==> config.mk <==
export PLATFORM = asap7
export DESIGN_NAME = r2r_dac_wavegen
export DESIGN_NICKNAME = d
export VERILOG_FILES = /design/src/rtl/r2r_dac_wavegen.sv
export SDC_FILE = /design/constraint.sdc
export NUM_CORES = 1
export LEC_CHECK = 0
export BUFFER_PORTS_ARGS = -buffer_cell BUFx2_ASAP7_75t_R
export CAP_MARGIN = 10
export CORE_UTILIZATION = 54
export CORNER = TC
export DETAILED_ROUTE_END_ITERATION = 7
export PLACE_DENSITY = 0.81
export SLEW_MARGIN = 20
export SYNTH_ARGS = -nofsm -noshare
export SYNTH_HDL_FRONTEND = slang
export SYNTH_SLANG_ARGS = --single-unit
==> constraint.sdc <==
# times in ps, capacitances in fF
create_clock -name clk -period 441 [get_ports clk]
set_input_delay 88.2 -clock clk [delete_from_list [all_inputs] [get_ports clk]]
set_output_delay 88.2 -clock clk [all_outputs]
set_load 1 [all_outputs]
==> src/rtl/r2r_dac_wavegen.sv <==
// R2R ladder waveform controller: external pass-through, sawtooth, triangle and square outputs.
// The amplitude register is only built when R2R_WAVEGEN_AMP_EN is defined; otherwise amplitude is all ones.
module r2r_dac_wavegen #(
  parameter int WIDTH = 8,
  parameter int DIV_W = 16
) (
  input  logic             clk,
  input  logic             n_rst,
  input  logic [1:0]       mode,
  input  logic [WIDTH-1:0] data,
  input  logic             load_divider,
  input  logic             load_amp,
  output logic [WIDTH-1:0] r2r_out,
  output logic             step
);

  typedef enum logic [1:0] {
    MODE_EXT = 2'b00,
    MODE_SAW = 2'b01,
    MODE_TRI = 2'b10,
    MODE_SQR = 2'b11
  } mode_t;

  typedef enum logic {
    DIR_UP   = 1'b0,
    DIR_DOWN = 1'b1
  } dir_t;

  mode_t             mode_sel;
  mode_t             prev_mode;
  dir_t              dir;
  dir_t              dir_next;
  logic [WIDTH-1:0]  divider;
  logic [WIDTH-1:0]  amp;
  logic [DIV_W-1:0]  counter;
  logic [DIV_W-1:0]  thresh;
  logic              tick;
  logic              mode_change;
  logic [WIDTH-1:0]  wave_next;

  assign mode_sel    = mode_t'(mode);
  assign mode_change = (mode_sel != prev_mode);
  // Divider sits in the top bits of the tick threshold
  assign thresh      = DIV_W'(divider) << (DIV_W - WIDTH);
  assign tick        = (counter >= thresh);

`ifdef R2R_WAVEGEN_AMP_EN
  always_ff @(posedge clk or posedge n_rst) begin
    if (n_rst) begin
      amp <= '1;
    end else if (load_amp) begin
      amp <= data;
    end
  end
`else
  logic unused_load_amp;
  assign unused_load_amp = load_amp;
  assign amp = '1;
`endif

  always_comb begin
    wave_next = r2r_out;
    dir_next  = dir;
    case (mode_sel)
      MODE_SAW: wave_next = (r2r_out >= amp) ? '0 : r2r_out + 1'b1;
      MODE_TRI: begin
        if (dir == DIR_UP) begin
          if (r2r_out >= amp) begin
            dir_next  = DIR_DOWN;
            wave_next = (r2r_out == '0) ? '0 : r2r_out - 1'b1;
          end else begin
            wave_next = r2r_out + 1'b1;
          end
        end else if (r2r_out == '0) begin
          dir_next  = DIR_UP;
          wave_next = (amp == '0) ? '0 : WIDTH'(1);
        end else begin
          wave_next = r2r_out - 1'b1;
        end
      end
      MODE_SQR: wave_next = (r2r_out == '0) ? amp : '0;
      default:  wave_next = data;
    endcase
  end

  always_ff @(posedge clk or posedge n_rst) begin
    if (n_rst) begin
      r2r_out   <= '0;
      step      <= 1'b0;
      divider   <= '0;
      counter   <= '0;
      dir       <= DIR_UP;
      prev_mode <= MODE_EXT;
    end else begin
      step      <= 1'b0;
      prev_mode <= mode_sel;
      if (load_divider) begin
        divider <= data;
      end
      // A mode change restarts the waveform and suppresses any tick that cycle
      if (mode_change) begin
        counter <= '0;
        dir     <= DIR_UP;
        r2r_out <= (mode_sel == MODE_EXT) ? data : '0;
      end else if (mode_sel == MODE_EXT) begin
        counter <= '0;
        r2r_out <= data;
      end else if (tick) begin
        counter <= '0;
        r2r_out <= wave_next;
        dir     <= dir_next;
        step    <= 1'b1;
      end else begin
        counter <= counter + 1'b1;
      end
    end
  end

endmodule

=== Word-level counts from Yosys, hierarchy flattened ===
Index checks and enable logic that the tools add are counted.

* Register bits after elaboration: 36
* Bits of input ports: 14
* Output and inout bits: 9
* Word-level logic and storage cells: 46

* $add $sub $neg: 3
* $lt $le $gt $ge: 2
* Equal/unequal tests: 5
* Multiplexer cells: 24
* Reductions and logical operators: 6

{| class="wikitable"
|+ Operators by type and width
! kind !! count
|-
| 8-bit 2-to-1 mux || 10
|-
| 16-bit 2-to-1 mux || 3
|-
| 8-bit one-hot mux with 3 select lines || 1
|-
| 16-bit by 1-bit adder with 16-bit output, second input constant || 1
|-
| 16-bit >= comparator || 1
|-
| 1-bit 2-to-1 mux || 10
|-
| 8-bit by 1-bit adder with 8-bit output, second input constant || 1
|-
| 8-bit >= comparator, second input constant || 1
|-
| 8-bit logical NOT || 1
|-
| 8-bit by 1-bit subtractor with 8-bit output, second input constant || 1
|-
| 2-bit == test, second input constant || 2
|-
| 2-bit nonzero test || 2
|-
| 3-bit AND reduction || 1
|-
| 3-bit nonzero test || 1
|-
| 2-bit by 1-bit == test with 1-bit output, second input constant || 1
|-
| 2-bit logical NOT || 1
|-
| 2-bit != test || 1
|-
| 2-bit != test, second input constant || 1
|}

=== Longest topological paths before layout ===
Gate-level depths: netlist (run 1).

* Word-level depth: 8
* Mapped depth: 8
* Depth with buffers taken out: 6

=== Worst setup path before layout (run 1) ===
Ideal clock, no wire load.

* Path type: register to register
* Start: register counter[0]
* End: register counter[14]
* Library setup time: 18.6 ps
* Arrival: 326.4 ps
* Required time: 422.4 ps
* Setup slack: 96.0 ps
* Cell stages (with the launch flop): 7
* Buffers on the path: 0
* Period minus slack after synthesis: 345.0 ps
* Cells stage by stage: DFFASRHQNx1 OR5x1 OR4x1 OR4x1 OR4x1 XNOR2x1 AND2x4

* Word-level cells in the longest chain between the ends: 4
* Elaborated cells on any way between the ends: 5
* Those cells by class: 1 x add/sub; 1 x order compare; 3 x mux

{| class="wikitable"
|+ Ends and longest elaborated chain
! element !! RTL line !! text
|-
| start, declared || 35 || <nowiki>logic [DIV_W-1:0] counter;</nowiki>
|-
| start signal, assigned || 114 || <nowiki>counter <= counter + 1'b1;</nowiki>
|-
| 16-bit by 1-bit adder with 16-bit output or 16-bit >= comparator (tied branches) || 114, 45 ||
|-
| 16-bit 2-to-1 mux * || 108 || <nowiki>end else if (tick) begin</nowiki>
|-
| 16-bit 2-to-1 mux * || 105 || <nowiki>end else if (mode_sel == MODE_EXT) begin</nowiki>
|-
| 16-bit 2-to-1 mux * || 101 || <nowiki>if (mode_change) begin</nowiki>
|}

Mark *: on every way between the ends. The rest lies on a longest branch, timed or not.
A chain may end at the register's enable or synchronous reset.

=== Worst setup path in the final report (run 1) ===
* Start: register counter[3]
* End: register counter[15]

Same word-level chain as after synthesis.

==> results.md, run 1 <==
* Status: finished, final reports clean
* Sequential area share after synthesis at 0.400
* Netlist cell types at 32
* RSZ-0062 raised after global routing: no
* Post-Syn Area at 34.1 µm²
* Iteration-0 DRC Markers at 65
* Layout area overhead at 12.7%
* Drt wl/cell at 1.60 µm
* Vias in the first global route at 2,210
* Critical path class: flop to flop
* Worst VDD drop at 0.00115 V
* Global route overflow at 0
* Vias per cell at 6.81
* Pin count of the biggest net entering global routing at 37
* Leak at 25.2 nW
* Sink Count at 36
* Yosys warns at 1
* Crit path launch type: flop
* Die Y at 9.95 µm
* DPL Wire Length at about 430 µm
* FF+latch count, synth at 36
* CTS tree: done
* CP max FO at 5
* FP Rows at 29
* CP endpoint kind: flop
* Internal power at around 110 µW
* HP Class: input pin to flop
* Clock network fraction of design power at 0.259
* Fin. Hold Viols at 0
* Setup TNS at 0 ps
* CTS resizes at 0
* Worst-Margin Slew at about 130 ps
* Fraction of layout cells with a size suffix above 1 at 0.282
* Global-route wire length before repair at 958 µm
* Total power draw at 187 µW
* Clock slew at reported path FFs at 36 ps
* I/O Pins at 23
* Die area at 98.9 µm²
* Flop pwr share at 0.448
* Post-route DRC at 0
* Routed Antenna Nets at 0
* Sw frac at 0.397
* Initial Util at 0.552
* Final Wtd Congestion at 0.567
* FMAX at 2740 MHz
* Synth Instances at 248
* Crit path DAT at 403 ps
* CTS Buf Count at 5
* Pwr/cell area at approximately 4900 nW/µm²
* Clk root buf: BUFx2
* Worst-case clock buffer depth at 2
* Router iterations before antenna repair at 3
* Setup Buffers After CTS at 0
* Setup-failing EPs final at 0
* Combinational power share at 0.293
* # diodes at 0
* Via count at about 2,400
* Syn_area_per_cell at ~0.14 µm²
* # hold bufs at CTS at 0
* Max Cap Violations at 0
* PortBufs at 21
* Core Area at about 62 µm²
* Required @ worst endpoint at 479 ps
* Min Tclk post-route at between 300 and 400 ps
* Crit share post-route at 0.827
* Max-slew headroom at 0.588
* NumNets Final at 311
* Clock skew at just under 6 ps
* Die span in x at 9.95 µm
* Worst-Skew Late Latency at 56 ps
* Switch Pwr at roughly 74 µW
* GRT Total Usage at 0.0741
* WL final at 570 µm
* Commonest cells after routing, fill and taps aside: DFFASRHQNx1 (36), TIEHIx1 (36), INVx1 (28)
* Fillers at ~340
* H-tree depth at 2
* Final slew viol count at 0
[through the flow]
| step | util | cells | area, µm² | hold WS, ps | worst slack, ps |
|---|---|---|---|---|---|
| CTS | 0.623 | 356 | 38.4 | 45.9 | 76.0 |
| floorplan | - | 283 | 35.6 | 66.9 | 96.0 |
| detailed placement | 0.613 | 348 | 37.8 | 69.4 | 48.6 |
| global route | 0.623 | 356 | 38.4 | 42.7 | 65.2 |
| global placement | 0.613 | 348 | 37.8 | 69.1 | 54.0 |
| finish | 0.623 | 356 | 38.4 | 44.5 | 76.2 |
[layout make-up]
type                       instances  area [µm²]  area share
tap                               58        1.69      0.0440
clock inverter                     3       0.219     0.00569
clock buffer                       5       0.365     0.00948
multi-input combinational        167        18.0       0.469
tie                               36        1.57      0.0410
sequential                        36        13.6       0.355
inverter                          28        1.22      0.0319
timing repair buffer              23        1.71      0.0444
[power groups by stage]
stage	clock network (mW)	logic (mW)	registers (mW)
after global routing	0.0520	0.0579	0.0844
after detailed placement	0	0.0545	0.0860
after CTS	0.0488	0.0546	0.0837
after floorplan	0	0.0564	0.0771
final	0.0486	0.0548	0.0838
after global placement	0	0.0539	0.0859
[synthesized netlist by cell type]
cell,instances,share of area
NOR3x1,2,0.0094
INVx1,28,0.036
AOI22x1,2,0.0086
OA21x2,18,0.054
AND3x1,19,0.049
AO21x1,7,0.018
AOI221x1,3,0.018
AOI21x1,6,0.021
OAI21x1,5,0.017
DFFASRHQNx1,36,0.40
AO222x2,1,0.0051
OA22x2,1,0.0043
AND4x1,9,0.027
XOR2x2,8,0.038
XNOR2x1,1,0.0051
BUFx2,16,0.034
OR2x2,5,0.013
OA211x2,6,0.021
AO32x1,5,0.017
AND2x4,1,0.0043
AND2x2,9,0.023
MAJx2,1,0.0038
OR3x1,8,0.021
XNOR2x2,3,0.014
NOR2x1,4,0.010
NAND2x1,27,0.069
AO221x1,5,0.021
TIEHIx1,1,0.0013
OR5x1,3,0.010
AO22x1,2,0.0077
NAND3x1,1,0.0047
OR4x1,5,0.015
[worst max-delay path: stages (launching register included)]
cell and delay [ps]:
DFFASRHQNx1 73, OR5x1 67, OR4x1 57, OR4x1 56, OR4x1 54, OAI21x1 16
AND2x2 23
[state kept, by name, summed over array words and instances, names as in the netlist]
register and flops:
counter 16, divider 8, r2r_out 8, prev_mode 2, dir 1, step 1
[worst paths after layout]
kind / start / end / slack [ps] / cells after the start
min in group asynchronous: n_rst / r2r_out[2]$_DFFE_PP0P_ / 63 / 3
worst min register to register: divider[1]$_DFFE_PP0P_ / divider[1]$_DFFE_PP0P_ / 66 / 2
max in group asynchronous: n_rst / counter[15]$_DFF_PP0_ / 344 / 3
worst max register to register: counter[3]$_DFF_PP0_ / counter[15]$_DFF_PP0_ / 76 / 6
worst min-delay path: mode[1] / prev_mode[1]$_DFF_PP0_ / 44 / 1
worst max-delay path: counter[3]$_DFF_PP0_ / counter[15]$_DFF_PP0_ / 76 / 6
[routing by layer]
metal,up-vias,global-route usage,routed length (µm)
M2,1320,0.178,219
M3,157,0.138,272
M4,19,0.0314,67
M6,0,0,0
M1,928,-,-
M5,0,0.0164,11
M7,-,0,0
[logic make-up (layout without fill, tap and decap cells)]
kind of cell | count (synthesis) | in the layout | share of synthesized area
other | 1 | 36 | 0.00128
xor gates and xnor gates | 12 | 12 | 0.0569
adders and majority gates | 1 | 1 | 0.00385
buffers and inverters | 44 | 59 | 0.0701
AOI/OAI and AO/OA | 61 | 61 | 0.212
DFF | 36 | 36 | 0.400
and+or+nand+nor | 93 | 93 | 0.255
Power figures use the tool's default switching activity.
==> run 2, diff against run 1 <==
==> constraint.sdc (replaced) <==
# times in ps, capacitances in fF
create_clock -name clk -period 360 [get_ports clk]
set_input_delay 72 -clock clk [delete_from_list [all_inputs] [get_ports clk]]
set_output_delay 72 -clock clk [all_outputs]
set_load 1 [all_outputs]
==> results.md, run 2 (synthesis gave the netlist of run 1 again) <==
* Worst VDD drop at 0.00192 V (+68%)
* Setup-failing EPs final at 0 (unchanged)
* Post-route DRC at 0 (unchanged)
* FMAX at 2930 MHz (+6.9%)
* Biggest regs: counter (16), divider (8), r2r_out (8)
* CP max stage cell: DFFASRHQNx1
* Pwr/cell area at 6180 nW/µm² (+27%)
* Worst-case clock buffer depth at 2 (unchanged)
* Setup TNS at 0 ps (unchanged)
* Max stage delay on crit path at 76 ps (+3 ps)
* Drt wl/cell at 1.63 µm (+1.5%)
* Leak at 27.7 nW (+9.8%)
* Pin count of the biggest net entering global routing at 37 (unchanged)
* CP dominant cell by count: OR4x1
* Critical path class: flop to flop
* Fillers at 345 (+0.58%)
* # hold bufs at CTS at 0 (unchanged)
* DPL Wire Length at 456 µm (+7.2%)
* PortBufs at 21 (unchanged)
* Clock skew at 5.64 ps (-0.192 ps)
* Worst-Margin Slew at 131 ps (-0.650 ps)
* Final slew viol count at 0 (unchanged)
* Initial Util at 0.552 (unchanged)
* Vias per cell at 6.65 (-2.3%)
* Vias in the first global route at 2,198 (-0.54%)
* Iteration-0 DRC Markers at 114 (+75%)
* Fin. Hold Viols at 0 (unchanged)
* Setup Buffers After CTS at 0 (unchanged)
* HP Class: input pin to flop
* Die Y at 9.95 µm (unchanged)
* Sink Count at 36 (unchanged)
* RSZ-0062 raised after global routing: no
* Router iterations before antenna repair at 4 (+1)
* Crit path DAT at 379 ps (-24 ps)
* CTS Buf Count at 5 (unchanged)
* I/O Pins at 23 (unchanged)
* Worst path bufs/invs at 0 (unchanged)
* CP max FO at 5 (unchanged)
* Fraction of layout cells with a size suffix above 1 at 0.316 (+0.0344)
* Crit path launch type: flop
* Core Area at 61.7 µm² (unchanged)
* M3 WL post-DR at 293 µm (+7.7%)
* M4 wire len at 62 µm (-7.5%)
* Layout area overhead at 17.0%
* Min Tclk post-route at 341 ps (-23.7 ps)
* Crit-path cells: OR5x1 -> OR4x1 -> OR4x1 -> OR4x1 -> XNOR2x1 -> AND2x4
* WL final at 603 µm (+5.8%)
* Max-slew headroom at 0.590 (+0.00203)
* Max Cap Violations at 0 (unchanged)
* Die area at 98.9 µm² (unchanged)
* Status: finished, final reports clean
* Routed Antenna Nets at 0 (unchanged)
* Total power draw at 247 µW (+32%)
* Largest register FFs at 16 (unchanged)
* H-tree depth at 2 (unchanged)
* Crit share post-route at 0.947 (+0.120)
* FP Rows at 29 (unchanged)
* Global-route wire length before repair at 994 µm (+3.8%)
* DP Worst Slack at 28.1 ps (-20.5 ps)
* Reg with most FFs: counter
* GRT Total Usage at 0.0761 (+0.00196)
* # diodes at 0 (unchanged)
* Via count at 2,468 (+1.8%)
* Sequential cell area at 13.6 µm² (unchanged)
* Final Wtd Congestion at 0.601 (+6.1%)
* Die span in x at 9.95 µm (unchanged)
* Wl on M2 at 237 µm (+8.2%)
* Global route overflow at 0 (unchanged)
* Clock slew at reported path FFs at 38 ps (about the same)
* Required @ worst endpoint at 397 ps (-82 ps)
* Delay-heaviest family, CP: simple AND/OR/NAND/NOR gates
* CTS tree: done
* CP endpoint kind: flop
* Clk root buf: BUFx2
* Fin worst setup slack at 18.9 ps (-57.3 ps)
* Worst-Skew Late Latency at 54 ps (-2 ps)
* Commonest cells after routing, fill and taps aside: DFFASRHQNx1 (36), TIEHIx1 (36), INVx1 (28)
* Multi-input logic area at 18.0 µm² (unchanged)
* CTS resizes at 0 (unchanged)
* NumNets Final at 326 (+4.8%)
run 2: cell types whose count changed in the layout (fill, tap and decap cells not counted):
cell | before | now
BUFx3 | 2 | 17
INVx3 | 3 | 1
BUFx10 | 0 | 1
INVx4 | 0 | 1
run 2: worst paths after layout:
| check | from | to | slack, ps | cells after the start |
|---|---|---|---|---|
| max in group asynchronous | n_rst | r2r_out[6]$_DFFE_PP0P_ | 274 | 3 |
| hold reg to reg | divider[1]$_DFFE_PP0P_ | divider[1]$_DFFE_PP0P_ | 67 | 2 |
| hold / removal | data[1] | divider[1]$_DFFE_PP0P_ | 37 | 2 |
| setup / recovery | counter[2]$_DFF_PP0_ | counter[14]$_DFF_PP0_ | 19 | 6 |
| setup reg to reg | counter[2]$_DFF_PP0_ | counter[14]$_DFF_PP0_ | 19 | 6 |
| min in group asynchronous | n_rst | r2r_out[3]$_DFFE_PP0P_ | 47 | 3 |
run 2: through the flow:
step | cells | instance area (µm²) | hold WS (ps) | utilization
6_report | 371 | 39.9 | 36.8 | 0.646
5_1_grt | 371 | 39.9 | 33.2 | 0.646
4_1_cts | 371 | 39.9 | 35.6 | 0.646
3_5_place_dp | 363 | 39.2 | 70.0 | 0.634
3_3_place_gp | 363 | 39.2 | 69.0 | 0.634
2_1_floorplan | 283 | 35.6 | 61.6 | -
run 2: final cells by class:
| cell class | instances | share of cell area |
|---|---|---|
| Clock buffer | 6 | 0.0143 |
| Clock inverter | 2 | 0.00402 |
| Tie cell | 36 | 0.0395 |
| Tap cell | 58 | 0.0424 |
| Multi-Input combinational cell | 167 | 0.451 |
| Inverter | 28 | 0.0307 |
| Timing Repair Buffer | 38 | 0.0757 |
| Sequential cell | 36 | 0.342 |
run 2: power by group:
part           switching (mW)  total [mW]  internal [mW]
clock                  0.0422      0.0704         0.0283
sequential            0.00938      0.0968         0.0874
combinational          0.0412      0.0795         0.0382
run 2: per-layer routing:
metal / global-route usage / part of all wire
M2: 0.186 / 0.39
M3: 0.148 / 0.49
M4: 0.0240 / 0.10
M5: 0.0134 / 0.015
M6: 0 / 0
M7: 0 / 0
==> run 3, diff against run 2 <==
==> constraint.sdc (replaced) <==
# times in ps, capacitances in fF
create_clock -name clk -period 440 [get_ports clk]
set_input_delay 88 -clock clk [delete_from_list [all_inputs] [get_ports clk]]
set_output_delay 88 -clock clk [all_outputs]
set_load 1 [all_outputs]
==> results.md, run 3 (synthesis gave the netlist of run 1 again) <==
* Crit-path cells: OR5x1 -> OR4x1 -> OR4x1 -> OR4x1 -> XNOR2x1 -> AND2x4
* Die span in x at 9.95 µm (unchanged)
* CTS tree: done
* Leak at 25.4 nW (-8.3%)
* Vias in the first global route at 2,169 (-1.3%)
* Critical path class: flop to flop
* Total power draw at 194 µW (-21%)
* # diodes at 0 (unchanged)
* CTS resizes at 0 (unchanged)
* Max stage delay on crit path at 82 ps (+6 ps)
* Internal power at 121 µW (-21%)
* Fin cells at 356 (-4.0%)
* Worst hold slack at 48.3 ps (+11.5 ps)
* Crit path DAT at 406 ps (+28 ps)
* Worst-Skew Late Latency at 53 ps (about the same)
* Clk root buf: BUFx2
* Sink Count at 36 (unchanged)
* Via count at 2,444 (-0.97%)
* Required @ worst endpoint at 481 ps (+83 ps)
* Flop pwr share at 0.434 (+0.042)
* Delay-heaviest family, CP: simple AND/OR/NAND/NOR gates
* # hold bufs at CTS at 0 (unchanged)
* Combinational power share at 0.283 (-0.039)
* Global-route wire length before repair at 949 µm (-4.5%)
* Setup Buffers After CTS at 0 (unchanged)
* Pwr/cell area at 5030 nW/µm² (-19%)
* Setup TNS at 0 ps (unchanged)
* Clock network fraction of design power at 0.283 (-0.002)
* RSZ-0062 raised after global routing: no
* HP Class: input pin to flop
* Drt wl/cell at 1.61 µm (-0.97%)
* Crit share post-route at 0.831 (-0.116)
* Post-route DRC at 0 (unchanged)
* Worst VDD drop at 0.00111 V (-42%)
* Router iterations before antenna repair at 3 (-1)
* Largest register FFs at 16 (unchanged)
* H-tree depth at 2 (unchanged)
* CP endpoint kind: flop
* Worst-case clock buffer depth at 2 (unchanged)
* Commonest cells after routing, fill and taps aside: DFFASRHQNx1 (36), TIEHIx1 (36), INVx1 (28)
* Die area at 98.9 µm² (unchanged)
* Switch Pwr at 72.6 µW (-22%)
* CP dominant cell by count: OR4x1
* Max Cap Violations at 0 (unchanged)
* Setup-failing EPs final at 0 (unchanged)
* Status: finished, final reports clean
* Clock skew at 4.96 ps (-0.681 ps)
* Routed Antenna Nets at 0 (unchanged)
* Min Tclk post-route at 366 ps (+24.6 ps)
* Final slew viol count at 0 (unchanged)
* Sw frac at 0.375 (-0.00130)
* FP Rows at 29 (unchanged)
* Die Y at 9.95 µm (unchanged)
* WL final at 573 µm (-5.0%)
* Pin count of the biggest net entering global routing at 37 (unchanged)
* Final Wtd Congestion at 0.565 (-6.0%)
* I/O Pins at 23 (unchanged)
* CTS Buf Count at 5 (unchanged)
* Layout area overhead at 13.1%
* DPL Wire Length at 434 µm (-4.8%)
* Reg with most FFs: counter
* Clock slew at reported path FFs at 33 ps (-4 ps)
* CP max FO at 5 (unchanged)
* Fin. Hold Viols at 0 (unchanged)
* NumNets Final at 311 (-4.6%)
* PortBufs at 21 (unchanged)
* FMAX at 2730 MHz (-6.7%)
* Iteration-0 DRC Markers at 64 (-44%)
* Max-slew headroom at 0.582 (-0.00767)
* GRT Total Usage at 0.0734 (-0.00264)
* Placed cell count at 348 (-4.1%)
* CP max stage cell: DFFASRHQNx1
* Vias per cell at 6.87 (+3.2%)
* Initial Util at 0.552 (unchanged)
* Worst-Margin Slew at 134 ps (+2.46 ps)
* Global route overflow at 0 (unchanged)
* Biggest regs: counter (16), divider (8), r2r_out (8)
* Core Area at 61.7 µm² (unchanged)
* Fraction of layout cells with a size suffix above 1 at 0.282 (-0.0344)
* Worst path bufs/invs at 0 (unchanged)
* Crit path launch type: flop
[run 3: changes by cell type in the layout (fill, tap and decap cells not counted)]
cell / before / now
INVx3: 1 / 0
BUFx2: 26 / 27
BUFx8: 0 / 1
BUFx10: 1 / 0
BUFx3: 17 / 2
[run 3: layer usage]
metal	GRT usage	wire (µm)	part of all wire
M2	0.176	222	0.39
M3	0.140	275	0.48
M4	0.0269	64	0.11
M5	0.0168	10	0.017
M6	0	0	0
M7	0	0	0
[run 3: worst paths after layout]
| check | start | endpoint | slack [ps] | cells after the start |
|---|---|---|---|---|
| min in group asynchronous | n_rst | r2r_out[2]$_DFFE_PP0P_ | 63 | 3 |
| worst min-delay path | mode[1] | prev_mode[1]$_DFF_PP0_ | 48 | 1 |
| worst max register to register | counter[0]$_DFF_PP0_ | counter[14]$_DFF_PP0_ | 74 | 6 |
| worst max-delay path | counter[0]$_DFF_PP0_ | counter[14]$_DFF_PP0_ | 74 | 6 |
| max in group asynchronous | n_rst | counter[14]$_DFF_PP0_ | 341 | 3 |
| worst min register to register | divider[3]$_DFFE_PP0P_ | divider[3]$_DFFE_PP0P_ | 68 | 2 |
[run 3: power by group through the flow]
stage | combinational [mW] | clock (mW) | sequential, mW
CTS | 0.0548 | 0.0553 | 0.0838
global placement | 0.0541 | 0 | 0.0861
detailed placement | 0.0546 | 0 | 0.0861
finish | 0.0549 | 0.0549 | 0.0840
global route | 0.0579 | 0.0580 | 0.0845
floorplan | 0.0565 | 0 | 0.0772
[run 3: layout make-up]
class	instances	area, µm²
fill	343	23.2
multi-input combinational	167	18.0
sequential	36	13.6
timing repair buffer	23	1.71
tap	58	1.69
tie	36	1.57
inverter	28	1.22
clock buffer	7	0.612
clock inverter	1	0.0875
[run 3: per-stage QoR]
stage | worst slack (ps) | util | instance area [µm²]
final | 74.3 | 0.624 | 38.5
after global routing | 65.1 | 0.624 | 38.5
after CTS | 75.7 | 0.624 | 38.5
after detailed placement | 49.8 | 0.613 | 37.8
after global placement | 53.5 | 0.613 | 37.8
after floorplan | 95.0 | - | 35.6
[run 3: worst reg2reg max path: stages, from the launching register on]
cell         delay (ps)
DFFASRHQNx1          82
OR5x1                64
OR4x1                57
OR4x1                56
OR4x1                55
XNOR2x1              19
AND2x4               21
